--- config.mk ---
export PLATFORM = asap7
export DESIGN_NAME = pe_din_loader_flat
export DESIGN_NICKNAME = d
export VERILOG_FILES = /design/src/rtl/pe_pkg.sv /design/src/rtl/pe_din_loader_if.sv /design/src/rtl/pe_frame_ram.sv /design/src/rtl/pe_din_loader.sv /design/src/flat_wrapper.sv
export SDC_FILE = /design/constraint.sdc
export NUM_CORES = 1
export LEC_CHECK = 0
export ABC_AREA = 0
export CORE_ASPECT_RATIO = 1.2
export CORE_MARGIN = 2
export CORE_UTILIZATION = 65
export CORNER = BC
export CTS_BUF_LIST = BUFx8_ASAP7_75t_R
export DETAILED_ROUTE_END_ITERATION = 6
export DONT_BUFFER_PORTS = 1
export PLACE_DENSITY = 0.85
export SYNTH_ARGS = -nofsm -noshare
export SYNTH_HDL_FRONTEND = slang
export SYNTH_SLANG_ARGS = --single-unit
--- constraint.sdc ---
# times in ps, capacitances in fF
create_clock -name aclk -period 260 [get_ports aclk]
set_input_delay 39 -clock aclk [delete_from_list [all_inputs] [get_ports aclk]]
set_output_delay 39 -clock aclk [all_outputs]
set_load 1 [all_outputs]
--- src/rtl/pe_pkg.sv ---
// pe_pkg: shared defaults, loader state encoding and frame size for the PE data path
package pe_pkg;
  localparam int DEF_DATA_W = 32;
  localparam int DEF_L_RAM_SIZE = 4;
  localparam int DEF_VECTOR_SIZE = 1 << DEF_L_RAM_SIZE;
  localparam int FRAME_WORDS = 2 * DEF_VECTOR_SIZE;
  typedef enum logic [1:0] {
    FILL  = 2'd0,
    START = 2'd1,
    RUN   = 2'd2
  } ld_state_t;
endpackage

--- src/rtl/pe_din_loader_if.sv ---
// pe_din_loader_if: valid/ready word stream carrying one frame of operand words
interface pe_din_loader_if #(
  parameter int DATA_W = pe_pkg::DEF_DATA_W
) ();
  logic              valid;
  logic              ready;
  logic              last;
  logic [DATA_W-1:0] data;
  modport master (output valid, data, last, input ready);
  modport slave (input valid, data, last, output ready);
endinterface

--- src/rtl/pe_frame_ram.sv ---
// pe_frame_ram: simple dual-port frame buffer with one write port and a registered read port
module pe_frame_ram #(
  parameter int AW = pe_pkg::DEF_L_RAM_SIZE + 1,
  parameter int DW = pe_pkg::DEF_DATA_W
) (
  input  logic          aclk,
  input  logic          areset,
  input  logic          we,
  input  logic [AW-1:0] waddr,
  input  logic [DW-1:0] wdata,
  input  logic [AW-1:0] raddr,
  output logic [DW-1:0] rdata
);
  logic [DW-1:0] mem [2**AW];
  // storage write; contents survive reset
  always_ff @(posedge aclk)
    if (we) mem[waddr] <= wdata;
  // registered read, cleared only on reset
  always_ff @(posedge aclk)
    rdata <= areset ? '0 : mem[raddr];
endmodule

--- src/rtl/pe_din_loader.sv ---
// pe_din_loader: packs a stream frame into a buffer, starts the PE and serves its reads
module pe_din_loader
  import pe_pkg::*;
#(
  parameter int L_RAM_SIZE  = DEF_L_RAM_SIZE,
  parameter int VECTOR_SIZE = DEF_VECTOR_SIZE,
  parameter int DATA_W      = DEF_DATA_W
) (
  input  logic                  aclk,
  input  logic                  areset,
  pe_din_loader_if.slave        s,
  output logic                  pe_start,
  input  logic                  pe_done,
  input  logic [L_RAM_SIZE:0]   pe_rdaddr,
  output logic [DATA_W-1:0]     pe_rddata,
  output logic                  busy,
  output logic                  err_len,
  output logic [15:0]           frame_cnt
);
  localparam logic [L_RAM_SIZE:0] LAST_IDX = (L_RAM_SIZE + 1)'(2 * VECTOR_SIZE - 1);
  ld_state_t           state;
  logic [L_RAM_SIZE:0] wr_ptr;
  logic                wr_en;
  assign wr_en = s.valid && s.ready;
  // frame fill, start pulse and run/done handshake with registered outputs
  always_ff @(posedge aclk) begin
    if (areset) begin
      state     <= FILL;
      wr_ptr    <= '0;
      s.ready   <= 1'b0;
      pe_start  <= 1'b0;
      busy      <= 1'b0;
      err_len   <= 1'b0;
      frame_cnt <= '0;
    end else begin
      pe_start <= 1'b0;
      err_len  <= 1'b0;
      case (state)
        FILL: begin
          s.ready <= 1'b1;
          if (wr_en) begin
            wr_ptr <= wr_ptr + 1'b1;
            if (wr_ptr == LAST_IDX) begin
              state    <= START;
              s.ready  <= 1'b0;
              pe_start <= 1'b1;
              err_len  <= !s.last;
            end else if (s.last) begin
              wr_ptr  <= '0;
              err_len <= 1'b1;
            end
          end
        end
        START: begin
          busy  <= 1'b1;
          state <= RUN;
        end
        RUN: begin
          if (pe_done) begin
            busy      <= 1'b0;
            frame_cnt <= frame_cnt + 16'd1;
            wr_ptr    <= '0;
            state     <= FILL;
          end
        end
        default: state <= FILL;
      endcase
    end
  end
  pe_frame_ram #(.AW(L_RAM_SIZE + 1), .DW(DATA_W)) u_ram (
    .aclk  (aclk),
    .areset(areset),
    .we    (wr_en),
    .waddr (wr_ptr),
    .wdata (s.data),
    .raddr (pe_rdaddr),
    .rdata (pe_rddata)
  );
endmodule

--- src/flat_wrapper.sv ---
// flat-port wrapper written by rule: the top's interface ports become plain ports
module pe_din_loader_flat import pe_pkg::*;
#(
  parameter int L_RAM_SIZE  = DEF_L_RAM_SIZE,
  parameter int VECTOR_SIZE = DEF_VECTOR_SIZE,
  parameter int DATA_W      = DEF_DATA_W
)
  (aclk, areset, pe_start, pe_done, pe_rdaddr, pe_rddata, busy, err_len, frame_cnt, s_valid, s_data, s_last, s_ready);
  pe_din_loader_if #(.DATA_W(DATA_W)) s_i ();
  input  logic aclk;
  input  logic areset;
  output logic pe_start;
  input  logic pe_done;
  input  logic [L_RAM_SIZE:0] pe_rdaddr;
  output logic [DATA_W-1:0] pe_rddata;
  output logic busy;
  output logic err_len;
  output logic [15:0] frame_cnt;
  input wire logic [$bits(s_i.valid)-1:0] s_valid;
  input wire logic [$bits(s_i.data)-1:0] s_data;
  input wire logic [$bits(s_i.last)-1:0] s_last;
  output wire logic [$bits(s_i.ready)-1:0] s_ready;
  assign s_i.valid = s_valid;
  assign s_i.data = s_data;
  assign s_i.last = s_last;
  assign s_ready = s_i.ready;
  pe_din_loader #(.L_RAM_SIZE(L_RAM_SIZE), .VECTOR_SIZE(VECTOR_SIZE), .DATA_W(DATA_W)) u_core (.aclk(aclk), .areset(areset), .s(s_i), .pe_start(pe_start), .pe_done(pe_done), .pe_rdaddr(pe_rdaddr), .pe_rddata(pe_rddata), .busy(busy), .err_len(err_len), .frame_cnt(frame_cnt));
endmodule
--- asap7_excerpts/config.mk ---
# Excerpt of asap7/config.mk
# A value set with ?= is a default, which the design's own settings replace.
export DONT_USE_CELLS          = *x1p*_ASAP7* *xp*_ASAP7*
export DONT_USE_CELLS          += SDF* ICG*
export IO_PLACER_H             ?= M4
export IO_PLACER_V             ?= M5
export PLACE_DENSITY ?= 0.60
export MIN_ROUTING_LAYER       ?= M2
export MIN_CLK_ROUTING_LAYER   ?= M4
export MAX_ROUTING_LAYER       ?= M7
--- asap7_excerpts/tech.lef ---
# Excerpt of asap7/lef/asap7_tech_1x_201209.lef
LAYER M1
  TYPE ROUTING ;
  DIRECTION VERTICAL ;
  PITCH 0.036 ;
  WIDTH 0.018 ;
END M1
LAYER M2
  TYPE ROUTING ;
  DIRECTION HORIZONTAL ;
  WIDTH 0.018 ;
  PITCH 0.045 0.036 ;
END M2
LAYER M3
  TYPE ROUTING ;
  DIRECTION VERTICAL ;
  PITCH 0.036 ;
  WIDTH 0.018 ;
END M3
LAYER M4
  TYPE ROUTING ;
  DIRECTION HORIZONTAL ;
  PITCH 0.048 ;
  WIDTH 0.024 ;
END M4
LAYER M5
  TYPE ROUTING ;
  DIRECTION VERTICAL ;
  PITCH 0.048 ;
  WIDTH 0.024 ;
END M5
LAYER M6
  TYPE ROUTING ;
  DIRECTION HORIZONTAL ;
  PITCH 0.064 ;
  WIDTH 0.032 ;
END M6
LAYER M7
  TYPE ROUTING ;
  DIRECTION VERTICAL ;
  PITCH 0.064 ;
  WIDTH 0.032 ;
  TYPE ROUTING ;
  DIRECTION VERTICAL ;
END M7
# Excerpt of asap7/lef/asap7sc7p5t_28_R_1x_220121a.lef
SITE asap7sc7p5t
  CLASS CORE ;
  SIZE 0.054 BY 0.270 ;
END asap7sc7p5t
--- asap7_excerpts/setRC.tcl ---
# Excerpt of asap7/setRC.tcl
# Resistance in kohm and capacitance in fF, per um of wire. Final timing uses extracted values instead.
set_layer_rc -layer M2 -resistance 4.62311E-02 -capacitance 1.84542E-01
set_layer_rc -layer M3 -resistance 3.63251E-02 -capacitance 1.53955E-01
set_layer_rc -layer M4 -resistance 2.03083E-02 -capacitance 1.89434E-01
set_layer_rc -layer M5 -resistance 1.93005E-02 -capacitance 1.71593E-01
set_layer_rc -layer M6 -resistance 1.18619E-02 -capacitance 1.76146E-01
set_layer_rc -layer M7 -resistance 1.25311E-02 -capacitance 1.47030E-01
set_wire_rc -signal -resistance 3.23151E-02 -capacitance 1.73323E-01
set_wire_rc -clock -resistance 5.13971E-02 -capacitance 1.44549E-01
--- asap7_excerpts/cells.lib ---
/* An excerpt, not the whole library; the values are those that the flow read. It holds, for a
   selection of cell families, the type with the most total area after synthesis of the first run.
   Some cells of the worst setup path after layout of the first run are included. Delay tables are
   given for some arcs of that path, cut to the rows and columns near its slews and loads. The other
   tables are samples, cut to their first index points. All files have the units and conditions of
   the first. Other cells, attributes and tables are omitted. */
/* asap7/lib/NLDM/asap7sc7p5t_AO_RVT_FF_nldm_211120.lib.gz */
library (asap7sc7p5t_AO_RVT_FF_nldm_211120) {
  delay_model : table_lookup;
  capacitive_load_unit (1,ff);
  leakage_power_unit : "1pW";
  time_unit : "1ps";
  voltage_unit : "1V";
  nom_temperature : 0;
  nom_voltage : 0.77;
  operating_conditions (PVT_0P77V_0C) {
    process : 1;
    temperature : 0;
    voltage : 0.77;
  }
  power_lut_template (power_template_7x7_x1) {
    variable_1 : input_transition_time;
    variable_2 : total_output_net_capacitance;
  }
  cell (AO21x1_ASAP7_75t_R) {
    area : 0.08748;
    leakage_power () {
      value : 82.0151;
    }
    pin (Y) {
      direction : output;
      function : "(A1 * A2) + (B)";
      internal_power () {
        related_pin : "B";
        when : "(!A1 * !A2)";
        rise_power (power_template_7x7_x1) {
          index_1 ("5, 10");
          index_2 ("0.72, 1.44");
          values ( \
            "0.124563, 0.130423", \
            "0.118582, 0.123404" \
          );
        }
      }
    }
    pin (A1) {
      direction : input;
      capacitance : 0.620008;
    }
    pin (A2) {
      direction : input;
      capacitance : 0.634173;
    }
    pin (B) {
      direction : input;
      capacitance : 0.634463;
    }
  }
}
/* asap7/lib/NLDM/asap7sc7p5t_INVBUF_RVT_FF_nldm_220122.lib.gz */
library (asap7sc7p5t_INVBUF_RVT_FF_nldm_211120) {
  lu_table_template (delay_template_7x7_x1) {
    variable_1 : input_net_transition;
    variable_2 : total_output_net_capacitance;
  }
  cell (BUFx24_ASAP7_75t_R) {
    area : 0.4374;
    pin (Y) {
      direction : output;
      function : "A";
      timing () {
        related_pin : "A";
        timing_sense : positive_unate;
        timing_type : combinational;
        cell_fall (delay_template_7x7_x1) {
          index_1 ("5, 10, 20, 40, 80, 160");
          index_2 ("46.08, 92.16, 184.32");
          values ( \
            "24.5702, 31.8136, 45.3848", \
            "26.3266, 33.5742, 47.1441", \
            "29.6399, 36.8843, 50.4493", \
            "35.6936, 42.9291, 56.5393", \
            "44.5017, 51.9413, 65.6215", \
            "56.9529, 64.5873, 78.428" \
          );
        }
      }
    }
    pin (A) {
      direction : input;
      capacitance : 2.60735;
    }
  }
}
/* asap7/lib/NLDM/asap7sc7p5t_OA_RVT_FF_nldm_211120.lib.gz */
library (asap7sc7p5t_OA_RVT_FF_nldm_211120) {
  lu_table_template (delay_template_7x7_x1) {
    variable_1 : input_net_transition;
    variable_2 : total_output_net_capacitance;
  }
  cell (OA211x2_ASAP7_75t_R) {
    area : 0.11664;
    pin (Y) {
      direction : output;
      function : "(A1 * B * C) + (A2 * B * C)";
      timing () {
        related_pin : "A1";
        timing_sense : positive_unate;
        timing_type : combinational;
        cell_fall (delay_template_7x7_x1) {
          index_1 ("10, 20");
          index_2 ("1.44, 2.88");
          values ( \
            "23.382, 26.1797", \
            "25.5373, 28.3181" \
          );
        }
      }
      timing () {
        related_pin : "A2";
        timing_sense : positive_unate;
        timing_type : combinational;
        cell_fall (delay_template_7x7_x1) {
          index_1 ("160, 320");
          index_2 ("1.44, 2.88, 5.76");
          values ( \
            "52.8442, 56.0481, 61.1071", \
            "70.808, 74.3536, 79.8881" \
          );
        }
      }
    }
    pin (A1) {
      direction : input;
      capacitance : 0.541166;
    }
    pin (A2) {
      direction : input;
      capacitance : 0.570419;
    }
    pin (B) {
      direction : input;
      capacitance : 0.437017;
    }
    pin (C) {
      direction : input;
      capacitance : 0.447261;
    }
  }
}
/* asap7/lib/NLDM/asap7sc7p5t_SIMPLE_RVT_FF_nldm_211120.lib.gz */
library (asap7sc7p5t_SIMPLE_RVT_FF_nldm_250407) {
  lu_table_template (delay_template_7x7) {
    variable_1 : input_net_transition;
    variable_2 : total_output_net_capacitance;
  }
  cell (AND3x1_ASAP7_75t_R) {
    area : 0.08748;
    pin (Y) {
      direction : output;
      function : "(A * B * C)";
      timing () {
        related_pin : "C";
        timing_sense : positive_unate;
        timing_type : combinational;
        cell_fall (delay_template_7x7) {
          index_1 ("5, 10, 20");
          index_2 ("1.44, 2.88, 5.76");
          values ( \
            "13.3751, 16.9057, 23.6723", \
            "15.0537, 18.5917, 25.3606", \
            "17.9579, 21.5274, 28.2997" \
          );
        }
      }
    }
    pin (A) {
      direction : input;
      capacitance : 0.653322;
    }
    pin (B) {
      direction : input;
      capacitance : 0.612447;
    }
    pin (C) {
      direction : input;
      capacitance : 0.645417;
    }
  }
  cell (NOR2x1_ASAP7_75t_R) {
    area : 0.08748;
    cell_leakage_power : 45.8729;
    leakage_power () {
      value : 45.8729;
    }
    pin (Y) {
      direction : output;
      function : "(!A * !B)";
    }
    pin (A) {
      direction : input;
      capacitance : 1.08944;
    }
    pin (B) {
      direction : input;
      capacitance : 1.10419;
    }
  }
  cell (OR3x1_ASAP7_75t_R) {
    area : 0.08748;
    pin (Y) {
      direction : output;
      function : "(A) + (B) + (C)";
      timing () {
        related_pin : "C";
        timing_sense : positive_unate;
        timing_type : combinational;
        cell_fall (delay_template_7x7) {
          index_1 ("10, 20");
          index_2 ("0.72, 1.44");
          values ( \
            "20.6325, 23.1986", \
            "22.3352, 24.8895" \
          );
        }
      }
    }
    pin (A) {
      direction : input;
      capacitance : 0.653695;
    }
    pin (B) {
      direction : input;
      capacitance : 0.613187;
    }
    pin (C) {
      direction : input;
      capacitance : 0.646268;
    }
  }
}
/* asap7/lib/NLDM/asap7sc7p5t_SEQ_RVT_FF_nldm_220123.lib */
library (asap7sc7p5t_SEQ_RVT_FF_nldm_220123) {
  power_lut_template (passive_power_template_7x1) {
    variable_1 : input_transition_time;
  }
  cell (DFFHQNx1_ASAP7_75t_R) {
    area : 0.2916;
    leakage_power () {
      value : 150.698;
    }
    pin (QN) {
      direction : output;
      function : "IQN";
    }
    pin (CLK) {
      direction : input;
      capacitance : 0.52201;
      internal_power () {
        when : "(!D * !QN)";
        fall_power (passive_power_template_7x1) {
          index_1 ("5, 10");
          values ( \
            "0.729938, 0.724046" \
          );
        }
      }
    }
    pin (D) {
      direction : input;
      capacitance : 0.62135;
    }
    ff (IQN,IQNN) {
      clocked_on : "CLK";
      next_state : "!D";
    }
  }
}
* After elaboration in Yosys (flattened, before gate mapping) *
Memories as Yosys holds them, arrays and structs flattened. A register that Yosys moved wholly into a read port is not among the register bits.
Cells that the tools add are included.
Widths: inputs -> output; s select.

operators by class
  add/sub/neg operators = 2
  eq/ne operators = 6
  mux-type cells = 18
  bitwise logic cells = 2
  reductions and logical operators = 10

operator list
  cell                   count
  $mux 5                 4
  $add 16x1->16 const B  1
  $pmux 5 s2             1
  $mux 1                 8
  $mux 2                 3
  $pmux 2 s3             1
  $reduce_and 3->1       2
  $add 5x1->5 const B    1
  $eq 5x5->1 const B     1
  $ne 2x2->1 const B     2
  $reduce_and 2->1       2
  $reduce_bool 2->1      2
  $reduce_or 3->1        1
  $eq 2x1->1 const B     1
  $eq 2x2->1 const B     1
  $logic_not 2->1        1
  $ne 2x1->1 const B     1
  $not 1->1              2
  $pmux 1 s2             1
  $logic_and 1x1->1      1
  $logic_not 1->1        1

word-level totals
  flip-flop bits (word level) = 27
  RAM bits = 1,024
  input bits = 42
  output and inout port bits = 52
  logic and storage cells = 46
  memories kept = 1

memory list
  memory            words  bits a word  read ports  clocked after Yosys merged registers in  wr ports  line                text
  u_core.u_ram.mem  32     32           1           1                                        1         pe_frame_ram.sv:14  logic [DW-1:0] mem [2**AW];

* Longest topological paths before layout *
Gate-level depths: netlist of the first run.

  depth after elaboration = 5
  mapped depth = 9
  depth with buffers taken out = 5

* Cells and area by module *
A second synthesis of the first run with hierarchy kept.

second synthesis, totals
  cells, all modules = 5,607
  area total of the unflattened synthesis = 712.787 sq um

by module, submodules not included
  module         instances  cells each  area an instance (sq um)  seq. area each (sq um)
  pe_frame_ram   1          5,459       694.241                   307.930
  pe_din_loader  1          148         18.546                    7.873

* Worst setup path before layout of the first run *
OpenSTA, ideal clock, no wires.

  path type = register -> register
  start point = reg u_core.wr_ptr[3]
  end point = mem u_core.u_ram.mem[24][11] (netlist name)
  arrival = 194.6 ps
  data required time = 244.9 ps
  path slack = 50.4 ps
  cell stages (with the launch flop) = 8
  period minus slack after synthesis = 209.6 ps
  cell sequence = DFFHQNx1 BUFx3 OR3x1 OR5x1 BUFx3 BUFx4f NAND2x1 OA21x2

RTL lines
  what                    line                 text
  start, declared         pe_din_loader.sv:22  logic [L_RAM_SIZE:0] wr_ptr;
  start signal, assigned  pe_din_loader.sv:42  wr_ptr <= wr_ptr + 1'b1;
  end, declared           pe_frame_ram.sv:14

No word-level cell before the write port.

* Use of the excerpt's cells after synthesis of the first run *
instances and area
  cell type                      count  area (sq um)
  DFFHQNx1                       1,083  315.803
  AO21x1                         915    80.044
  NOR2x1                         682    59.661
  OA211x2                        355    41.407
  AND3x1                         224    19.596
  OR3x1                          105    9.185
  types not in the excerpt (21)  2,245  190.094
  total                          5,609  715.791

* Slew, load and delay along the final worst setup path of the first run *
With extracted wires. A load is pins plus wire; the timer also models wire resistance, so a delay can differ from the table's value at that load.

launch
  path type = input -> register
  input arrival = 39.0 ps

arcs
  cell type  arc    edges       wire delay to the input (ps)  input slew (ps)  fanout  load capacitance (fF)  cell delay (ps)
  BUFx24     A->Y   fall->fall  5.4                           17.1             57      63.75                  22.4
  BUFx24     A->Y   fall->fall  47.0                          148.5            153     146.24                 56.9
  OA211x2    A2->Y  fall->fall  96.1                          304.0            1       0.86                   67.6
  OR3x1      C->Y   fall->fall  0.1                           18.0             1       0.89                   22.6
  AND3x1     C->Y   fall->fall  0.1                           11.3             1       2.04                   16.7
  OA211x2    A1->Y  fall->fall  0.4                           14.0             1       0.65                   22.7

at the end point
  arrival = 397.0 ps
  data required time = 330.2 ps
  path slack = -66.8 ps

==> summary.md, run 1 <==
| Metric | Value |
|---|---|
| Worst-path clk slew | 14 ps |
| Syn_nets | 5651 |
| Slowest cell on crit path | OA211x2 |
| Outcome | finished with violations |
| Vias in the first global route | 42569 |
| Worst Hold Class | input port to register |
| Ys async rst share | 0% |
| Final setup viols | 13 |
| Proportion of netlist area held by the largest area contributor | about 44% |
| Core area | between 0.001 and 0.0015 mm^2 |
| Congestion Overflow GR | 0 |
| Synth warnings | 1 |
| Mapped Area | a little over 700 um^2 |
| Worst r2r dst | u_core.u_ram.mem[1][15] |
| WP buf/inv | 2 |
| Final total power | roughly 13 mW |
| Worst setup margin | -66.8 ps |
| Worst path max stage delay | 68 ps |
| Static leakage | 495 nW |
| 1st-iter DRT viols | around 1400 |
| Pre-CTS setup slack | -82.0 ps |
| DIE AREA | ~0.0014 mm^2 |
| MaxCap Viol Count | 0 |
| Sequential fraction of the synthesis area | 44.1% |
| Mapped Avg Cell Area | approximately 0.13 um^2 |
| Critical Path Fanout Max | 153 |
| Antenna cells | 0 |
| Via density | 8.28 |
| WS Path Type | input port to register |
| DRT Wirelength | 15600 um |
| TritonCTS buffer count | 115 |
| Layout Nets | around 5500 |
| CTS root buf | BUFx8 |
| Mapped Cells | 5609 |
| Die W | around 34 um |
| Tot GR Track Use | 12.7% |
| FP Rows | roughly 130 |
| Crit path launch | pe_rdaddr[1] |
| Failing checks | max-slew violations, negative setup slack |
| Worst skew pair latency | 79 ps |
| Top post-synthesis cells by area | DFFHQNx1 44%, AO21x1 11%, NOR2x1 8.3% |
| Crit path max-delay family | compound AO/OA/AOI/OAI gates |
| Cell depth of the worst setup path | 6 |
| First-pass GRT wire length | ~23000 um |
| Antenna-violating nets left | 0 |
| Final Max Slew Viols | 23 |
| R2r setup slk | 10 ps |
| Longest Clk Path Bufs | 3 |
| Crit. End Element | register |
| Die height | slightly above 40 um |
| Htree depth | 3 |
| DRC Markers | 0 |
| PwrDens | around 17000 mW/mm^2 |
| Most common library cells after synthesis | 1083 x DFFHQNx1, 915 x AO21x1, 682 x NOR2x1, 610 x NAND2x1, 392 x BUFx2 |
| Post-DR wirelength/cell | ~2.7 um |
| Minimum clock period | between 300 and 400 ps |
| Critical path data arrival time | 397 ps |
| Post-DP HPWL | 9620 um |
| R2R Path Start | u_core.wr_ptr[0] |
| Crit-path cells | BUFx24 -> BUFx24 -> OA211x2 -> OR3x1 -> AND3x1 -> OA211x2 |
| Post-synth top area cell | DFFHQNx1 |
| Vias | about 49000 |
| Starting Density | roughly 65% |
| FF-to-FF path depth | 6 |
| Required @ worst endpoint | about 330 ps |
| First drt pass iteration count | 4 |
| Clk sinks | roughly 1100 |
| Critical Path End | u_core.u_ram.rdata[5] |
| Hold Slack | between 4 and 5 ps |
| Slew at the pin with the worst max-slew slack | 333 ps |
| Share of post-route cells with drive strength above 1 | between 20% and 30% |
| Pin count of the biggest net entering global routing | around 340 |
| Slew headroom | -3.94% |
| Final hold violation count | 0 |
| Area Overhead vs Synth | 3.63% |
| Post-synthesis register bit count | 1083 |
| Synth unique cells | 27 |
| Clock skew | 8.15 ps |
| Most used DFF post-synth | DFFHQNx1 |
| Max Clk Rate | slightly above 3000 MHz |
| Worst VDD drop | between 6000 and 7000 uV |
| Final Cycle Share | 126% |
| GPL Wtd Cong | between 0.5 and 0.6 |
| CTS tree | built |
| Count leader, synth | DFFHQNx1 |
| Min-delay src | s_data[31] |
| # IOs | 94 |
| Critical path startpoint category | input port |
| Port buffer count | 0 |
[cells in the final DEF, fill, tap and decap left out, types with 4 or more instances in the layout]
master / Yosys / routed
AO21x1: 915 / 915
BUFx8: 0 / 137
INVx1: 386 / 436
AO222x2: 32 / 32
XNOR2x2: 10 / 10
OA211x2: 355 / 355
BUFx3: 97 / 107
BUFx2: 392 / 50
OR3x1: 105 / 105
AND3x1: 224 / 222
BUFx16f: 0 / 11
NAND2x1: 610 / 609
OR4x1: 41 / 41
NOR2x1: 682 / 682
BUFx24: 0 / 10
OAI21x1: 131 / 131
AO33x2: 32 / 32
DFFHQNx1: 1083 / 1083
AND2x2: 66 / 66
BUFx6f: 31 / 66
BUFx12f: 2 / 8
INVx2: 4 / 12
AND4x2: 0 / 7
OA21x2: 246 / 246
OR2x2: 134 / 134
OR5x1: 5 / 4
[worst min path at each step]
stage                                          end  slack [ps]  depth (start not counted)
after global routing      u_core.u_ram.mem[24][15]           2                          2
after floorplan                   u_core.wr_ptr[1]          34                          1
after global placement            u_core.wr_ptr[1]          35                          1
final                     u_core.u_ram.mem[24][31]           5                          2
after detailed placement          u_core.wr_ptr[1]          35                          1
after CTS                         u_core.wr_ptr[1]         0.3                          5
[registers in the layout, summed over array words and instances (netlist names)]
name	flops
u_core.state	2
u_core.pe_start	1
u_core.s.ready	1
u_core.busy	1
u_core.err_len	1
u_core.u_ram.mem	1024
u_core.u_ram.rdata	32
u_core.frame_cnt	16
u_core.wr_ptr	5
[power by group]
part	switching, mW	internal, mW	leakage (nW)
Sequential	0.204	6.67	148
Combinational	0.673	0.741	325
Clock	2.20	2.42	22.1
Total	3.07	9.83	495
[timing repair]
item | CTS | global route
endpoints found under the setup margin | 0 | 29
hold buffers | 50 | 0
setup buffers | 0 | 2
gates resized for setup | 0 | 20
hold endpoints to repair | 1073 | 0
[area by class of cell]
type	instances	area [um^2]
Fill cell	5195	352
Sequential cell	1083	316
Inverter	390	17.2
Multi-Input combinational cell	3601	339
Clock inverter	62	2.95
Timing Repair Buffer	252	32.6
Clock buffer	137	24.0
Tap cell	336	9.80
[per-stage QoR]
stage               setup TNS, ps  std cells  area (um^2)  utilization, %
global route                -54.7       5861          742            67.8
global placement            -1751       5588          704            64.4
finish                       -714       5861          742            67.8
detailed placement          -1727       5588          704            64.4
floorplan                       0       5609          716               -
CTS                             0       5837          735            67.1
[worst reg2reg max path, stage by stage, from the launching register on]
cell and delay (ps):
DFFHQNx1 59, INVx1 21, AND4x2 45, AND4x2 43, BUFx6f 21, NOR2x1 42, AO21x1 18
[cells by family after synthesis]
| logic type | synth area share, % |
|---|---|
| AND/OR/NAND/NOR | 23.1 |
| buffers and inverters | 8.49 |
| flip-flops | 44.1 |
| AO/OA/AOI/OAI | 24.1 |
| XOR/XNOR | 0.224 |
[layer usage]
layer	GRT usage [%]	vias up	part of all wire, %	wire [um]
M2	30.1	26252	34	5320
M5	1.92	2	1.8	273
M6	0	0	0.019	3
M1	-	18356	-	-
M7	0	-	0	0
M3	26.3	3622	49	7570
M4	3.48	297	15	2380
Note: power is estimated with default switching activity, not from simulation.
==> run 2, diff against run 1 <==
- CORE_MARGIN: 2 -> 3
- GPL_TIMING_DRIVEN: unset -> 0
- clock period: 260 -> 370 ps (I/O delays scaled with it)
==> run 2 against run 1 <==
  * The run now ends clean
  * Combinational power decreased by 21%
  * Clock skew increased by 1.0 ps
  * Design area is 2.4% higher
  * Clock power decreased by 27%
  * Non-clock buffer count is 374 higher
  * First-iteration DRC count rose by 16%
  * Largest cell class unchanged
==> summary.md, run 2 (synthesized netlist as in run 1, its figures left out) <==
| Metric | Value |
|---|---|
| Share of post-route cells with drive strength above 1 | 28.1% |
| Final setup viols | 0 |
| Vias | 54847 |
| Max Clk Rate | 3660 MHz |
| # IOs | 94 |
| Non-Filler Instances | between 6000 and 7000 |
| Antenna cells | 0 |
| Outcome | finished, final reports clean |
| Final Cycle Share | roughly three quarters |
| DRT Wirelength | 21900 um |
| Worst Hold Class | input port to register |
| Worst-path clk slew | between 10 and 15 ps |
| CTS tree | built |
| PostCTS Resize Cnt | 0 |
| M4 wire len | 3980 um |
| Pre-CTS setup slack | 97.2 ps |
| Post-CTS Hold Fix Bufs | between 90 and 100 |
| Critical path startpoint category | register |
| Final total power | around 9.3 mW |
| Die W | roughly 36 um |
| Number of flip-flops under the largest register name | 1024 |
| R2r setup slk | between 90 and 100 ps |
| Leading cell type in the layout, fill and taps excluded | DFFHQNx1 |
| Port buffer count | 0 |
| Longest Clk Path Bufs | 3 |
| Hold Slack | between 4 and 5 ps |
| Finished Cell Area | 760 um^2 |
| Vias in the first global route | 46898 |
| Wl on M2 | 6050 um |
| Final hold violation count | 0 |
| Post-CTS setup buffers | 0 |
| Wire length on M3 | about 10000 um |
| Most frequent cells in the layout | 1083 x DFFHQNx1, 915 x AO21x1, 682 x NOR2x1 |
| Clock skew | 9.17 ps |
| TritonCTS buffer count | 114 |
| Die height | 42.4 um |
| WS Path Type | register to register |
| DIE AREA | 0.00154 mm^2 |
| Required @ worst endpoint | ~440 ps |
| Worst setup margin | between 90 and 100 ps |
| Setup_tns | 0 ps |
| PwrDens | between 10000 and 15000 mW/mm^2 |
| Largest registers | u_core.u_ram.mem x1024, u_core.u_ram.rdata x32, u_core.frame_cnt x16 |
| Crit. End Element | register |
| MaxCap Viol Count | 0 |
| Slew headroom | between 70% and 80% |
| Dpl cells | 5942 |
| Worst VDD drop | 5360 uV |
| DRC Markers | 0 |
| Clk sinks | roughly 1100 |
| 1st-iter DRT viols | ~1600 |
| GPL Wtd Cong | 0.681 |
| Placed cell areas | slightly above 700 um^2 |
| Congestion Overflow GR | 0 |
| Slew at the pin with the worst max-slew slack | about 93 ps |
| Fin util | 70.0% |
| Via density | between 8 and 9 |
| First drt pass iteration count | 6 |
| Critical Path Fanout Max | 10 |
| Post-DR wirelength/cell | approximately 3.5 um |
| Area Overhead vs Synth | 6.13% |
| Critical path data arrival time | ~340 ps |
| Starting Density | roughly two thirds |
| Pin count of the biggest net entering global routing | 16 |
| Worst skew pair latency | just over 80 ps |
| FP Rows | between 100 and 150 |
| Antenna-violating nets left | 0 |
| Final Max Slew Viols | 0 |
| RSZ-0062 raised after global routing | no |
| First-pass GRT wire length | 30000 um |
| Layout Nets | ~5900 |
| Htree depth | 3 |
| Minimum clock period | 273 ps |
| Post-DP HPWL | around 16000 um |
| CTS root buf | BUFx8 |
| Tot GR Track Use | 16.2% |
| Top reg by flops | u_core.u_ram.mem |
| Static leakage | roughly 500 nW |
| Core area | 0.00109 mm^2 |
run 2: changes by cell type in the layout (fill, tap and decap cells not counted), sizes merged:
cell and change:
INV -1, BUF +377
run 2: final timing paths:
path	depth (start not counted)	from	endpoint
worst max register to register	8	u_core.s.ready	u_core.u_ram.mem[21][25]
worst max-delay path	8	u_core.s.ready	u_core.u_ram.mem[21][25]
worst min register to register	2	u_core.u_ram.mem[13][21]	u_core.u_ram.mem[13][21]
worst min-delay path	3	s_data[11]	u_core.u_ram.mem[21][11]
run 2: final cells by class:
cell class / instances / area, um^2
Inverter: 390 / 17.1
Fill cell: 5546 / 326
Buffer: 535 / 43.6
Multi-Input combinational cell: 3601 / 339
Sequential cell: 1083 / 316
Tap cell: 333 / 9.71
Timing Repair Buffer: 91 / 6.63
Clock buffer: 140 / 24.5
Clock inverter: 61 / 3.02
run 2: report_power, final:
group | switching [mW] | total, mW | internal, mW
logic | 0.587 | 1.11 | 0.518
registers | 0.137 | 4.82 | 4.68
clock network | 1.62 | 3.36 | 1.74
total | 2.34 | 9.29 | 6.94
run 2: layer usage:
layer,global-route usage (%),vias up,share of wire (%)
M7,0.383,-,0.32
M6,0.107,20,0.34
M5,5.79,70,5.4
M4,6.90,875,18
M3,33.6,5481,48
M2,32.5,29296,28
M1,-,19105,-
run 2: worst max-delay path: stages (launching register included):
cell and delay, ps:
DFFHQNx1 50, INVx2 21, AND4x1 35, BUFx3 30
BUFx3 30, BUFx2 30, AND3x1 24, BUFx2 13
AO21x1 11
==> run 3, diff against run 2 <==
- ABC_AREA: 0 -> 1
- clock period: 370 -> 280 ps (I/O delays scaled with it)
==> run 3 against run 2 <==
  * Worst hold slack improved by 3.2 ps
  * Register-to-register slack got worse by 63 ps
  * Synthesized area increased by 14%
  * Highest routed layer unchanged
  * Die area up 12%
  * Clock power up 43%
  * Synthesized cell count rose by 24%
  * Critical path type unchanged
==> summary.md, run 3 <==
| Metric | Value |
|---|---|
| Register area | between 300 and 400 um^2 |
| FP Rows | approximately 140 |
| First drt pass iteration count | 4 |
| Crit. End Element | register |
| Proportion of netlist area held by the largest area contributor | 38.6% |
| Sequential fraction of the synthesis area | 38.6% |
| CTS root buf | BUFx8 |
| Mapped Area | about 820 um^2 |
| Worst setup margin | about 34 ps |
| Final setup viols | 0 |
| Synth unique cells | 27 |
| Vias | 58790 |
| Synth warnings | 1 |
| Final Cycle Share | roughly 88% |
| Post-CTS setup buffers | 0 |
| DIE AREA | roughly 0.0017 mm^2 |
| Top reg by flops | u_core.u_ram.mem |
| Pin count of the biggest net entering global routing | 16 |
| Minimum clock period | between 200 and 250 ps |
| Hold Slack | 7.29 ps |
| # IOs | 94 |
| Post-synthesis register bit count | 1083 |
| Final hold violation count | 0 |
| Port buffer count | 0 |
| Via density | about 7.7 |
| Most common library cells after synthesis | 1093 x INVx1, 1083 x DFFHQNx1, 1052 x NOR2x1, 1016 x NAND2x1, 1003 x AO21x1 |
| M2 Usage GRT | a little under a third |
| DRC Markers | 0 |
| Share of post-route cells with drive strength above 1 | 13.4% |
| PostCTS Resize Cnt | 0 |
| Critical path data arrival time | ~320 ps |
| First-pass GRT wire length | roughly 32000 um |
| Clk sinks | roughly 1100 |
| Mapped Avg Cell Area | 0.118 um^2 |
| Post-CTS Hold Fix Bufs | approximately 160 |
| Worst VDD drop | between 8000 and 9000 uV |
| Die height | ~45 um |
| Final Max Slew Viols | 0 |
| Most used DFF post-synth | DFFHQNx1 |
| Required @ worst endpoint | around 350 ps |
| Top post-synthesis cells by area | DFFHQNx1 39%, NOR2x1 11%, NAND2x1 11% |
| Pre-CTS setup slack | a little over 40 ps |
| Syn_nets | 6986 |
| M4 wire len | between 3000 and 4000 um |
| Area Overhead vs Synth | 6.44% |
| Critical Path Fanout Max | 10 |
| Number of flip-flops under the largest register name | between 1000 and 1500 |
| Worst-path clk slew | about 12 ps |
| Post-synth top area cell | DFFHQNx1 |
| Final total power | roughly 12 mW |
| Static leakage | about 600 nW |
| Starting Density | 65.5% |
| Worst Hold Class | input port to register |
| PwrDens | 14300 mW/mm^2 |
| WS Path Type | register to register |
| DRT Wirelength | 22700 um |
| Clock skew | around 6.2 ps |
| Htree depth | 3 |
| Filler cells | 6573 |
| Slew headroom | 63.9% |
| R2r setup slk | about 34 ps |
| GRT Max-Usage Layer | M3 |
| Vias in the first global route | roughly 53000 |
| TritonCTS buffer count | approximately 120 |
| MaxCap Viol Count | 0 |
| Post-DR wirelength/cell | around 3 um |
| Tot GR Track Use | 15.3% |
| CTS tree | built |
| Max Clk Rate | about 4100 MHz |
| Wl on M2 | a little under 7000 um |
| Largest registers | u_core.u_ram.mem x1024, u_core.u_ram.rdata x32, u_core.frame_cnt x16 |
| Congestion Overflow GR | 0 |
| Fin util | 69.7% |
| GR Layer Usage M3 | 33.1% |
| Slew at the pin with the worst max-slew slack | approximately 120 ps |
| Ys async rst share | 0% |
| Layout Nets | approximately 7300 |
| 1st-iter DRT viols | between 900 and 1000 |
| Wire length on M3 | 11300 um |
| GPL Wtd Cong | between 0.6 and 0.7 |
| RSZ-0062 raised after global routing | no |
| GRT M4 Usage | under 10% |
| Critical path startpoint category | register |
| Antenna-violating nets left | 0 |
| Multi-input combinational cell area | a little over 400 um^2 |
| Die W | 38.4 um |
| Most frequent cells in the layout | 1130 x INVx1, 1083 x DFFHQNx1, 1052 x NOR2x1 |
| Antenna cells | 0 |
| Setup_tns | 0 ps |
| Post-DP HPWL | 16700 um |
| Count leader, synth | INVx1 |
| Core area | between 0.001 and 0.0015 mm^2 |
| Worst skew pair latency | just over 80 ps |
| Mapped Cells | 6944 |
| Outcome | finished, final reports clean |
| Longest Clk Path Bufs | 3 |
| Leading cell type in the layout, fill and taps excluded | INVx1 |
-- run 3: changes by cell type in the layout (fill, tap and decap cells not counted), moves of 35 or more --
cell     before   now
BUFx6f       31   122
OR2x2       134     1
AND3x1      224    23
OA21x2      246    37
OR4x1        41     0
OAI21x1     131   360
OR3x1       105     0
BUFx2       483   448
NOR2x1      682  1052
INVx1       433  1130
AO21x1      915  1003
AOI21x1       2   658
NAND2x1     610  1016
OA211x2     355     2
-- run 3: cell type report --
| cell class | instances | share of cell area [%] |
|---|---|---|
| buffer | 528 | 5.84 |
| timing repair buffer | 157 | 1.31 |
| inverter | 1097 | 5.53 |
| clock inverter | 50 | 0.281 |
| clock buffer | 162 | 3.26 |
| sequential | 1083 | 36.3 |
| tap | 358 | 1.20 |
| multi-input combinational | 4236 | 46.3 |
-- run 3: cells by family after synthesis --
kind of cell	share of synthesized area, %
xor+xnor	0.0196
buf+inv	12.1
flops	38.6
compound gates	25.7
simple gates	23.5
-- run 3: report_power, final --
part           internal, mW  switching [mW]  total (mW)
logic                 0.454           0.944        1.40
clock network          2.64            2.17        4.81
registers              6.17          0.0720        6.25
total                  9.27            3.18        12.5
-- run 3: path summary, 6_finish.rpt --
check / cells past startpoint / endpoint / startpoint
setup / recovery: 8 / u_core.u_ram.mem[31][18] / u_core.wr_ptr[2]
hold / removal: 4 / u_core.u_ram.mem[1][6] / s_data[6]
setup reg to reg: 8 / u_core.u_ram.mem[31][18] / u_core.wr_ptr[2]
hold reg to reg: 1 / u_core.frame_cnt[1] / u_core.frame_cnt[1]
-- run 3: metrics by stage --
| step | cell area (um^2) | std cells |
|---|---|---|
| global route | 870 | 7671 |
| detailed placement | 828 | 7302 |
| floorplan | 818 | 6944 |
| CTS | 870 | 7671 |
| global placement | 828 | 7302 |
| finish | 870 | 7671 |
-- run 3: worst max-delay path, stage by stage (launching register included) --
cell      delay, ps
DFFHQNx1         53
INVx1            35
AND2x2           37
AND2x4           20
BUFx6f           17
BUFx12f          19
NOR2x1            9
AO21x1           17
BUFx2            13
-- run 3: per-layer routing --
metal,part of all wire (%),vias to the layer above
M1,-,21945
M2,30,31779
M3,50,4458
M4,16,582
M5,4.4,24
M6,0.075,2
M7,0.018,-
